===== src/rtl/instruction_loader_if.sv =====
// instruction_loader_if: byte-stream handshake and instruction-memory write port
//   byte_valid/byte_data/byte_ready : incoming byte stream, MSB of each word first
//   wr_en/wr_addr/wr_data           : one-cycle word write at a word index
//   master = loader side, slave = byte source / memory side
interface instruction_loader_if #(parameter int ADDR_WIDTH = 32);
  logic                  byte_valid;
  logic [7:0]            byte_data;
  logic                  byte_ready;
  logic                  wr_en;
  logic [ADDR_WIDTH-1:0] wr_addr;
  logic [31:0]           wr_data;
  modport master(input byte_valid, byte_data, output byte_ready, wr_en, wr_addr, wr_data);
  modport slave(output byte_valid, byte_data, input byte_ready, wr_en, wr_addr, wr_data);
endinterface


===== src/rtl/instruction_loader.sv =====
// instruction_loader: packs a byte stream into 32-bit words written at indices 0..NUM_WORDS-1
//   clk, reset_n : clock, synchronous active-low reset
//   start, abort : one-cycle pulses that begin / end a load
//   bus          : byte stream in, instruction-memory write port out
//   word_count   : words written in the current load
//   done, error  : load finished (held); aborted with a partial word (held)
module instruction_loader #(
  parameter int NUM_WORDS  = 3,
  parameter int ADDR_WIDTH = 32
) (
  input  logic                   clk,
  input  logic                   reset_n,
  input  logic                   start,
  input  logic                   abort,
  instruction_loader_if.master   bus,
  output logic [ADDR_WIDTH-1:0]  word_count,
  output logic                   done,
  output logic                   error
);
  typedef enum logic [1:0] {IDLE, LOAD, WRITE, DONE} state_t;
  state_t                state;
  logic [1:0]            byte_cnt;
  logic [31:0]           shift;
  logic [ADDR_WIDTH-1:0] addr;
  logic                  accept;
  assign accept       = bus.byte_valid & bus.byte_ready;
  assign bus.wr_data  = shift;
  assign bus.wr_addr  = addr;
  // the write index and the count of written words always move together
  assign word_count   = addr;
  always_ff @(posedge clk) begin
    if (!reset_n) begin
      state          <= IDLE;
      byte_cnt       <= '0;
      shift          <= '0;
      addr           <= '0;
      bus.byte_ready <= 1'b0;
      bus.wr_en      <= 1'b0;
      done           <= 1'b0;
      error          <= 1'b0;
    end else begin
      case (state)
        IDLE, DONE: if (start) begin
          state          <= LOAD;
          addr           <= '0;
          byte_cnt       <= '0;
          error          <= 1'b0;
          done           <= 1'b0;
          bus.byte_ready <= 1'b1;
        end
        LOAD: if (abort) begin
          // abort beats a simultaneous byte; a partial word is flagged, never written
          state          <= DONE;
          done           <= 1'b1;
          error          <= byte_cnt != 2'd0;
          bus.byte_ready <= 1'b0;
        end else if (accept) begin
          shift    <= {shift[23:0], bus.byte_data};
          byte_cnt <= byte_cnt + 2'd1;
          if (byte_cnt == 2'd3) begin
            state          <= WRITE;
            bus.wr_en      <= 1'b1;
            bus.byte_ready <= 1'b0;
          end
        end
        WRITE: begin
          bus.wr_en <= 1'b0;
          addr      <= addr + 1'b1;
          byte_cnt  <= '0;
          if (addr == ADDR_WIDTH'(NUM_WORDS - 1)) begin
            state <= DONE;
            done  <= 1'b1;
          end else begin
            state          <= LOAD;
            bus.byte_ready <= 1'b1;
          end
        end
        default: state <= IDLE;
      endcase
    end
  end
endmodule

===== src/flat_wrapper.sv =====
// flat-port wrapper written by rule: the top's interface ports become plain ports
module instruction_loader_flat 
#(
  parameter int NUM_WORDS  = 3,
  parameter int ADDR_WIDTH = 32
)
  (clk, reset_n, start, abort, word_count, done, error, bus_byte_valid, bus_byte_data, bus_byte_ready, bus_wr_en, bus_wr_addr, bus_wr_data);
  instruction_loader_if #(.ADDR_WIDTH(ADDR_WIDTH)) bus_i ();
  input  logic clk;
  input  logic reset_n;
  input  logic start;
  input  logic abort;
  output logic [ADDR_WIDTH-1:0] word_count;
  output logic done;
  output logic error;
  input wire logic [$bits(bus_i.byte_valid)-1:0] bus_byte_valid;
  input wire logic [$bits(bus_i.byte_data)-1:0] bus_byte_data;
  output wire logic [$bits(bus_i.byte_ready)-1:0] bus_byte_ready;
  output wire logic [$bits(bus_i.wr_en)-1:0] bus_wr_en;
  output wire logic [$bits(bus_i.wr_addr)-1:0] bus_wr_addr;
  output wire logic [$bits(bus_i.wr_data)-1:0] bus_wr_data;
  assign bus_i.byte_valid = bus_byte_valid;
  assign bus_i.byte_data = bus_byte_data;
  assign bus_byte_ready = bus_i.byte_ready;
  assign bus_wr_en = bus_i.wr_en;
  assign bus_wr_addr = bus_i.wr_addr;
  assign bus_wr_data = bus_i.wr_data;
  instruction_loader #(.NUM_WORDS(NUM_WORDS), .ADDR_WIDTH(ADDR_WIDTH)) u_core (.clk(clk), .reset_n(reset_n), .start(start), .abort(abort), .bus(bus_i), .word_count(word_count), .done(done), .error(error));
endmodule

===== config.mk =====
export PLATFORM = asap7
export DESIGN_NAME = instruction_loader_flat
export DESIGN_NICKNAME = d
export VERILOG_FILES = /design/src/rtl/instruction_loader_if.sv /design/src/rtl/instruction_loader.sv /design/src/flat_wrapper.sv
export SDC_FILE = /design/constraint.sdc
export NUM_CORES = 1
export LEC_CHECK = 0
export ABC_AREA = 1
export BUFFER_PORTS_ARGS = -buffer_cell BUFx2_ASAP7_75t_R
export CAP_MARGIN = 20
export CORE_MARGIN = 0.5
export CORE_UTILIZATION = 56
export CORNER = BC
export CTS_BUF_LIST = BUFx4_ASAP7_75t_R BUFx8_ASAP7_75t_R BUFx16f_ASAP7_75t_R
export DETAILED_ROUTE_END_ITERATION = 7
export PLACE_DENSITY = 0.88
export SYNTH_ARGS = -nofsm -noshare
export SYNTH_HDL_FRONTEND = slang
export SYNTH_SLANG_ARGS = --single-unit

===== constraint.sdc =====
# times in ps, capacitances in fF
create_clock -name clk -period 202 [get_ports clk]
set_clock_uncertainty 10 [all_clocks]
set_input_delay 40.4 -clock clk [delete_from_list [all_inputs] [get_ports clk]]
set_output_delay 40.4 -clock clk [all_outputs]
set_load 2 [all_outputs]

==> flow_summary.yaml, run 1 <==
synthesis:
  yosys-top-cells-count: "NAND2x1, INVx1, NOR2x1, DFFHQNx1, BUFx2"
  synth_fa_ha_area_share_pct: 0
  synth.avg_cell_area_um2: 0.1127
  yosysUniqueCellTypes: 27
  synth-main-ff-cell: "DFFHQNx1"
  yosys_warnings: 1
  synth-xor-area-share_pct: 0
  synth_compound_area_share_pct: 18.08
  synth_area_um2: 66.51
  synthCells: 590
  async_flop_share_pct: 0
  synthTopCellsByArea: "DFFHQNx1, NAND2x1, NOR2x1"
  synth_comb_area_leader: "simple AND/OR/NAND/NOR gates"
  yosys.area_share.simple_pct: 35.97
  seq_area_frac_synth_pct: 31.57
  yosysTopAreaCell: "DFFHQNx1"
  synth_seq_cells: 72
  yosysTopAreaCellShare_pct: 31.57
  synth_nets: 603
  synth.most_common_cell: "NAND2x1"
clock_tree:
  clockRootBuffer: "BUFx4"
  numClockSinks: 72
  cts_tree: "done"
  cts_buffers: 9
  clock_path_buffers: 2
  htree_num_levels: 3
  clk_pin_slew_ps: 20
  clock_latency_ps: 48
global_route:
  grtUsageTotal_pct: 12.62
  grt_pass1_wl_um: 2277
  grt_max_degree: 46
  grt_pass1_vias: 5072
  overflow: 0
timing:
  final_max_slew_viol_count: 0
  timing.final.ws_setup_ps: 4.273
  period_needed_ps: 197.7
  rsz0062_at_grt: "no"
  holdWs_ps: 10.60
  slew_headroom_pct: 73.04
  fmax_mhz: 5057
  fin_crit_sh_pct: 97.88
  tightest_slew_ps: 86.26
  hold_viol_final: 0
  setup_viol: 0
  fin_tns_setup_ps: 0
critical_path:
  cp_cell_sequence: "INVx1 -> BUFx2"
  slowest_delay_ps: 59
  path_buf_inv: 2
  path_max_fanout: 6
  r2r_end: "u_core.bus.wr_data[0]"
  rr_worst_depth: 6
  cp_data_required_time_ps: 152
  r2r-start: "u_core.state[1]"
  crit_arrival_ps: 147
  crit_type: "reg2out"
  crit_family: "flip-flops"
  slowest_stage: "DFFHQNx1"
  start_kind: "flop"
  rrSetupSlack_ps: 6
  endpoint_kind: "output port"
hold_path:
  worstHoldStart: "reset_n"
  min_path_type: "in2reg"
  whs_endpoint: "u_core.error"
  hold_depth: 3
placed_design:
  post-place-ws_ps: 5.765
  dp_hpwl_um: 1107
  io_buffers: 112
  gp_congestion: 0.6247
floorplan:
  die_w_um: 11.90
  row_count: 40
  start_util_pct: 56.74
  coreArea_um2: 117.2
  die_area_um2: 141.6
  fp.dieH_um: 11.90
  io_pins: 113
drt:
  drtAntennaViolNets: 0
  routedWlPerCell_um: 1.791
  dr_wl_m3_um: 752
  firstDrtPassIters: 4
  wirelength_um: 1408
  wl_m2_um: 478
  routed_via_density: 6.616
  route.detailed.drc: 0
  wl_m4_um: 133
  vias: 5200
  drt_iter0_drc: 82
outcome:
  outcome: "complete, no violations"
layout:
  multi_input_area_um2: 35.95
  synthToLayoutAreaGrowth_pct: 17.65
  diodes: 0
  layout-drive-gt1-share_pct: 37.39
  regArea_um2: 21.02
  nFillCells: 575
  final_core_util_pct: 66.75
  layout.nets: 714
power_and_ir_drop:
  p_leak_nw: 52.97
  p_per_area_nw_per_um2: 15100
  vdd_drop_max_uv: 9359
flow_run:
  maxCapViolCount: 0
==> power by group <==
group / internal (mW) / switching (mW)
Clock: 0.180 / 0.220
Sequential: 0.561 / 0.0130
Combinational: 0.0830 / 0.126
==> layout make-up <==
type | instances | area share (%)
inverters | 90 | 5.180
clock buffers | 11 | 1.714
well taps | 80 | 2.981
flip-flops and latches | 72 | 26.87
clock inverters | 5 | 0.5776
multi-input cells | 363 | 45.95
repair buffers | 165 | 16.73
==> worst register-to-register path: stages (launching register included) <==
cell and delay, ps:
DFFHQNx1 52, NAND2x2 30, NOR2x2 16, NAND2x2 19, BUFx6f 25, NAND2x1 17
OA211x2 26
==> per-stage QoR <==
stage	total power [mW]	std cells	cell area, µm²
floorplan	0.7536	590	66.51
finish	1.182	786	78.25
global placement	0.7962	759	75.54
global route	1.204	786	78.25
CTS	1.177	775	77.36
detailed placement	0.7993	759	75.54
==> sequential cells by signal, indices dropped and copies added (netlist names) <==
signal,count
u_core.done,1
u_core.error,1
u_core.bus.wr_data,32
u_core.state,2
u_core.bus.wr_en,1
u_core.bus.wr_addr,32
u_core.bus.byte_ready,1
u_core.byte_cnt,2
==> what timing repair did <==
item                                    4_1_cts  5_1_grt
gates cloned                                  0        0
endpoints found under the hold margin         0        8
endpoints found under the setup margin        4       10
setup buffers                                 0        3
hold buffers                                  0        8
resized for setup                             2        3
==> kinds of logic (layout without fill, tap and decap cells) <==
| logic type | count (synthesis) | count (layout) |
|---|---|---|
| AND/OR/NAND/NOR | 257 | 257 |
| buffers and inverters | 155 | 271 |
| AO/OA/AOI/OAI | 106 | 106 |
| flip-flops | 72 | 72 |
==> worst max-delay path by stage <==
| stage | startpoint | to | slack, ps | depth (start not counted) |
|---|---|---|---|---|
| 2_1_floorplan | u_core.bus.wr_addr[0] | u_core.bus.wr_addr[26] | 8 | 8 |
| 3_3_place_gp | u_core.state[1] | u_core.state[1] | 11 | 5 |
| 3_5_place_dp | u_core.state[1] | u_core.bus.wr_data[25] | 6 | 6 |
| 4_1_cts | u_core.bus.wr_addr[22] | bus_wr_addr[22] | 0.3 | 3 |
| 5_1_grt | u_core.bus.wr_addr[31] | bus_wr_addr[31] | 0.2 | 2 |
| 6_report | u_core.bus.wr_addr[28] | bus_wr_addr[28] | 4 | 2 |
==> cell usage in the layout (no fill, tap or decap), types with 6 or more instances in the layout <==
cell type and instances:
AND2x2 12, NOR2x2 7, NAND2x1 113, NOR2x1 79, BUFx2 120, AND3x1 19
OA211x2 34, OR4x1 6, AO21x1 15, AOI21x1 20, DFFHQNx1 70, NAND3x1 8
INVx2 6, OAI21x1 16, BUFx4 10, INVx1 83, OA21x2 15, BUFx3 43
==> per-layer routing <==
layer | GRT usage, % | part of all wire (%)
M6 | 0 | 0
M4 | 3.621 | 9.4
M7 | 0 | 0
M3 | 28.22 | 53
M2 | 25.83 | 34
M5 | 3.227 | 3.1
(Power assumes the default switching activity.)
==> run 2: changes to the inputs <==
--- a/config.mk
+++ b/config.mk
@@ -8,12 +8,11 @@
 export ABC_AREA = 1
 export BUFFER_PORTS_ARGS = -buffer_cell BUFx2_ASAP7_75t_R
 export CAP_MARGIN = 20
-export CORE_MARGIN = 0.5
-export CORE_UTILIZATION = 56
+export CORE_UTILIZATION = 60
 export CORNER = BC
 export CTS_BUF_LIST = BUFx4_ASAP7_75t_R BUFx8_ASAP7_75t_R BUFx16f_ASAP7_75t_R
 export DETAILED_ROUTE_END_ITERATION = 7
-export PLACE_DENSITY = 0.88
+export PLACE_DENSITY = 0.92
 export SYNTH_ARGS = -nofsm -noshare
 export SYNTH_HDL_FRONTEND = slang
 export SYNTH_SLANG_ARGS = --single-unit
==> constraint.sdc (replaced) <==
# times in ps, capacitances in fF
create_clock -name clk -period 230 [get_ports clk]
set_clock_uncertainty 10 [all_clocks]
set_input_delay 46 -clock clk [delete_from_list [all_inputs] [get_ports clk]]
set_output_delay 46 -clock clk [all_outputs]
set_load 2 [all_outputs]
==> run 2 against run 1 <==
  * Power fell by 12%
  * Flip-flop and latch count did not move
  * Setup slack improved by 15 ps
  * Worst hold slack got worse by 6.6 ps
  * Non-clock buffer count fell by 33
  * Register-to-register slack improved by 13 ps
  * Final cell count fell by 4.7%
  * Global-route usage fell by 1.4 points
  * Utilization rose by 3.7 points
  * Die area rose by 11%
  * Wire length rose by 0.71%
  * Sequential share of layout area rose by 0.87 points
  * Critical endpoint is now word_count[22]
  * Largest cell class unchanged
==> flow_summary.yaml, run 2 (synthesis gave the netlist of run 1 again) <==
outcome:
  outcome: "complete, no violations"
clock_tree:
  cts-resized-gates: 0
  postCtsSetupBuffers: 0
  clk_pin_slew_ps: 23
  clockRootBuffer: "BUFx4"
  numClockSinks: 72
  clock_path_buffers: 2
  cts_tree: "done"
  htree_num_levels: 3
  cts_buffers: 9
  clock_latency_ps: 50
  ctsHoldBuffers: 0
drt:
  vias: 5078
  drtAntennaViolNets: 0
  drt_iter0_drc: 106
  firstDrtPassIters: 4
  wirelength_um: 1418
  routedWlPerCell_um: 1.893
  routed_via_density: 6.780
  route.detailed.drc: 0
timing:
  period_needed_ps: 211.2
  fin_tns_setup_ps: 0
  slew_headroom_pct: 63.71
  timing.final.ws_setup_ps: 18.79
  rsz0062_at_grt: "no"
  fin_crit_sh_pct: 91.83
  final_max_slew_viol_count: 0
  holdWs_ps: 4.024
  tightest_slew_ps: 116.1
  hold_viol_final: 0
  fmax_mhz: 4735
  setup_viol: 0
layout:
  layout-drive-gt1-share_pct: 33.58
  diodes: 0
  synthToLayoutAreaGrowth_pct: 13.79
  nFillCells: 542
  regArea_um2: 21.00
  final_cell_mix: "NAND2x1, BUFx2, INVx1"
  final_core_util_pct: 70.42
  layout.nets: 681
  multi_input_area_um2: 35.95
  final_common_cell: "NAND2x1"
floorplan:
  die_w_um: 12.53
  die_area_um2: 157.0
  fp.dieH_um: 12.53
  row_count: 38
  coreArea_um2: 107.5
  io_pins: 113
  start_util_pct: 61.88
power_and_ir_drop:
  vdd_drop_max_uv: 5154
  p_per_area_nw_per_um2: 13800
  p_total_mw: 1.044
  p_leak_nw: 48.44
critical_path:
  r2r_end: "u_core.bus.wr_addr[31]"
  rrSetupSlack_ps: 20
  start_kind: "flop"
  endpoint_kind: "output port"
  crit_type: "reg2out"
  path_max_fanout: 5
  crit_arrival_ps: 155
  r2r-start: "u_core.bus.wr_addr[0]"
  cp_data_required_time_ps: 174
  rr_worst_depth: 8
placed_design:
  io_buffers: 112
  dp_hpwl_um: 1111
  gp_congestion: 0.6382
  post-place-ws_ps: 25.81
hold_path:
  whs_endpoint: "u_core.bus.wr_data[5]"
  min_path_type: "in2reg"
  hold_depth: 2
  worstHoldStart: "bus_byte_data[5]"
global_route:
  grt_max_degree: 55
  grt_pass1_wl_um: 2247
  overflow: 0
  grt_pass1_vias: 4753
  grtUsageTotal_pct: 11.24
flow_run:
  maxCapViolCount: 0
[run 2: cell count changes in the layout (fill, tap and decap cells not counted)]
cell,before,now
DFFHQNx2,2,0
INVx3,4,2
CKINVDCx5p33,0,2
BUFx2,120,112
INVx2,6,3
BUFx4,10,9
DFFHQNx1,70,72
INVx1,83,86
BUFx24,1,0
CKINVDCx6p67,0,1
BUFx3,43,19
[run 2: layer usage]
layer / vias to the layer above / wire length [µm] / track usage (%)
M1: 1970 / - / -
M3: 394 / 696 / 23.41
M5: 0 / 48 / 2.989
M2: 2658 / 486 / 23.89
M7: - / 0 / 0
M4: 56 / 187 / 4.505
M6: 0 / 0 / 0
[run 2: power by group]
group          internal, mW  switching, mW  total, mW
Combinational        0.0620          0.107      0.169
Clock                 0.157          0.214      0.371
Sequential            0.492         0.0129      0.505
Total                 0.710          0.334       1.04
[run 2: cell type report]
class / instances / share of cell area [%]
Tap cell: 76 / 2.928
Timing Repair Buffer: 132 / 13.18
Sequential cell: 72 / 27.74
Multi-Input combinational cell: 363 / 47.51
Inverter: 90 / 5.298
Clock buffer: 10 / 1.637
Clock inverter: 6 / 1.715
[run 2: worst max-delay path, cell delays in order (launching register included)]
cell and delay, ps:
DFFHQNx1 54, INVx1 17, BUFx3 19, BUFx2 16
[run 2: worst max-delay path by stage]
stage	from	to	slack (ps)	depth (start not counted)
floorplan	u_core.bus.wr_addr[0]	u_core.bus.wr_addr[26]	36	8
global placement	u_core.state[0]	u_core.bus.wr_data[11]	29	7
detailed placement	u_core.state[0]	u_core.bus.wr_data[19]	26	7
CTS	u_core.bus.wr_addr[22]	word_count[22]	18	3
global route	u_core.bus.wr_addr[0]	u_core.bus.wr_addr[26]	12	8
finish	u_core.bus.wr_addr[22]	word_count[22]	19	3
[run 2: stage by stage]
step	instance area, µm²	cells
after floorplan	66.51	590
after global placement	73.15	733
after detailed placement	73.15	733
after CTS	75.68	749
after global routing	75.68	749
final	75.68	749
==> run 3: changes to the inputs <==
--- a/config.mk
+++ b/config.mk
@@ -8,11 +8,12 @@
 export ABC_AREA = 1
 export BUFFER_PORTS_ARGS = -buffer_cell BUFx2_ASAP7_75t_R
 export CAP_MARGIN = 20
+export CORE_MARGIN = 1.5
 export CORE_UTILIZATION = 60
 export CORNER = BC
 export CTS_BUF_LIST = BUFx4_ASAP7_75t_R BUFx8_ASAP7_75t_R BUFx16f_ASAP7_75t_R
 export DETAILED_ROUTE_END_ITERATION = 7
-export PLACE_DENSITY = 0.92
+export PLACE_DENSITY = 0.95
 export SYNTH_ARGS = -nofsm -noshare
 export SYNTH_HDL_FRONTEND = slang
 export SYNTH_SLANG_ARGS = --single-unit
==> constraint.sdc (replaced) <==
# times in ps, capacitances in fF
create_clock -name clk -period 230 [get_ports clk]
set_clock_uncertainty 10 [all_clocks]
set_input_delay 11.5 -clock clk [delete_from_list [all_inputs] [get_ports clk]]
set_output_delay 11.5 -clock clk [all_outputs]
set_load 2 [all_outputs]
==> run 3 against run 2 <==
  * Clock power up 12%
  * Largest cell class unchanged
  * Critical endpoint is now u_core.bus.wr_data[1]
  * Cell area is 2.6% higher
  * Clock-buffer cell count up 2
==> flow_summary.yaml, run 3 (synthesis gave the netlist of run 1 again) <==
outcome:
  outcome: "complete, no violations"
layout:
  final_core_util_pct: 72.23
  synthToLayoutAreaGrowth_pct: 16.73
  nFillCells: 472
  layout-drive-gt1-share_pct: 36.32
  diodes: 0
  final_cell_mix: "BUFx2, NAND2x1, INVx1"
  finalNonFillerCells: 778
  final_common_cell: "BUFx2"
  layout.nets: 711
global_route:
  grt_max_degree: 55
  grtUsageTotal_pct: 10.38
  grt_pass1_wl_um: 2450
  overflow: 0
  grt_pass1_vias: 5032
clock_tree:
  clock_latency_ps: 48
  clk_pin_slew_ps: 20
  clockRootBuffer: "BUFx4"
  cts_buffers: 9
  cts_tree: "done"
  postCtsSetupBuffers: 0
  numClockSinks: 72
  clock_path_buffers: 2
  htree_num_levels: 3
timing:
  final_max_slew_viol_count: 0
  fin_crit_sh_pct: 95.36
  timing.final.ws_setup_ps: 10.67
  fin_tns_setup_ps: 0
  period_needed_ps: 219.3
  rsz0062_at_grt: "no"
  hold_viol_final: 0
  tightest_slew_ps: 104.3
  slew_headroom_pct: 67.40
  fmax_mhz: 4559
  holdWs_ps: 4.657
  setup_viol: 0
drt:
  firstDrtPassIters: 4
  wirelength_um: 1541
  top_layer: "M5"
  wl_m4_um: 204
  vias: 5213
  dr_wl_m3_um: 799
  route.detailed.drc: 0
  routedWlPerCell_um: 1.981
  routed_via_density: 6.701
  wl_m2_um: 485
  drt_iter0_drc: 85
  drtAntennaViolNets: 0
floorplan:
  io_pins: 113
  die_area_um2: 183.0
  row_count: 38
  start_util_pct: 61.88
  coreArea_um2: 107.5
  die_w_um: 13.53
  fp.dieH_um: 13.53
critical_path:
  cp_common_cell: "NAND2x2"
  path_max_fanout: 19
  endpoint_kind: "flop"
  cp_data_required_time_ps: 268
  crit_arrival_ps: 257
  slowest_delay_ps: 51
  slowest_stage: "DFFHQNx1"
  rrSetupSlack_ps: 11
  crit_type: "reg2reg"
  start_kind: "flop"
  cp_cell_sequence: "INVx3 -> NAND2x2 -> NOR2x2 -> NAND2x2 -> BUFx6f -> NAND2x1 -> OA211x2 -> BUFx2"
placed_design:
  dp_hpwl_um: 1171
  dp_cells: 734
  post-place-ws_ps: 22.45
  io_buffers: 112
  gp_congestion: 0.6056
power_and_ir_drop:
  p_leak_nw: 50.79
  vdd_drop_max_uv: 5774
  p_per_area_nw_per_um2: 14150
hold_path:
  min_path_type: "in2reg"
flow_run:
  maxCapViolCount: 0
[run 3: changes by cell type in the layout (fill, tap and decap cells not counted)]
cell,delta
BUFx2,+29
BUFx16f,+2
BUFx6f,+2
CKINVDCx5p33,-2
BUFx3,-1
CKINVDCx6p67,-1
INVx5,+1
INVx6,-1
[run 3: repair_timing]
| item | CTS | global route |
|---|---|---|
| hold buffers | 29 | 0 |
| resized for setup | 0 | 0 |
| hold endpoints to repair | 15 | 0 |
[run 3: worst paths after layout]
check / endpoint / depth (start not counted) / from
max: u_core.bus.wr_data[1] / 8 / u_core.state[0]
min: u_core.byte_cnt[0] / 5 / bus_byte_valid
max reg2reg: u_core.bus.wr_data[1] / 8 / u_core.state[0]
min reg2reg: u_core.byte_cnt[0] / 2 / u_core.byte_cnt[0]
[run 3: report_power, final]
group          switching, mW  internal (mW)  total [mW]
Combinational          0.110         0.0691       0.179
Clock                  0.194          0.220       0.414
Sequential            0.0134          0.492       0.506
[run 3: cell type report]
cell class	instances	area [µm²]	share of cell area, %
clock buffers	12	1.881	2.423
clock inverters	3	0.2916	0.3756
inverters	90	4.010	5.164
multi-input cells	363	35.95	46.31
flip-flops and latches	72	21.00	27.04
well taps	76	2.216	2.854
repair buffers	162	12.29	15.83
[run 3: critical path: cells and delay by family (launching register included)]
kind / cells / cell delay (ps)
simple gates: 4 / 73
compound gates: 1 / 26
flops: 1 / 51
buf+inv: 3 / 53
[run 3: per-stage QoR]
step	instance area, µm²	power [mW]
6_report	77.64	1.099
5_1_grt	77.64	1.120
4_1_cts	77.64	1.095
3_5_place_dp	73.35	0.6917
3_3_place_gp	73.35	0.6885
2_1_floorplan	66.51	0.6619
[run 3: per-layer routing]
metal  vias up  GRT usage (%)
M7           -              0
M6           0              0
M5           0          2.785
M4          69          4.438
M3         404          22.66
M2        2711          20.31
M1        2029              -
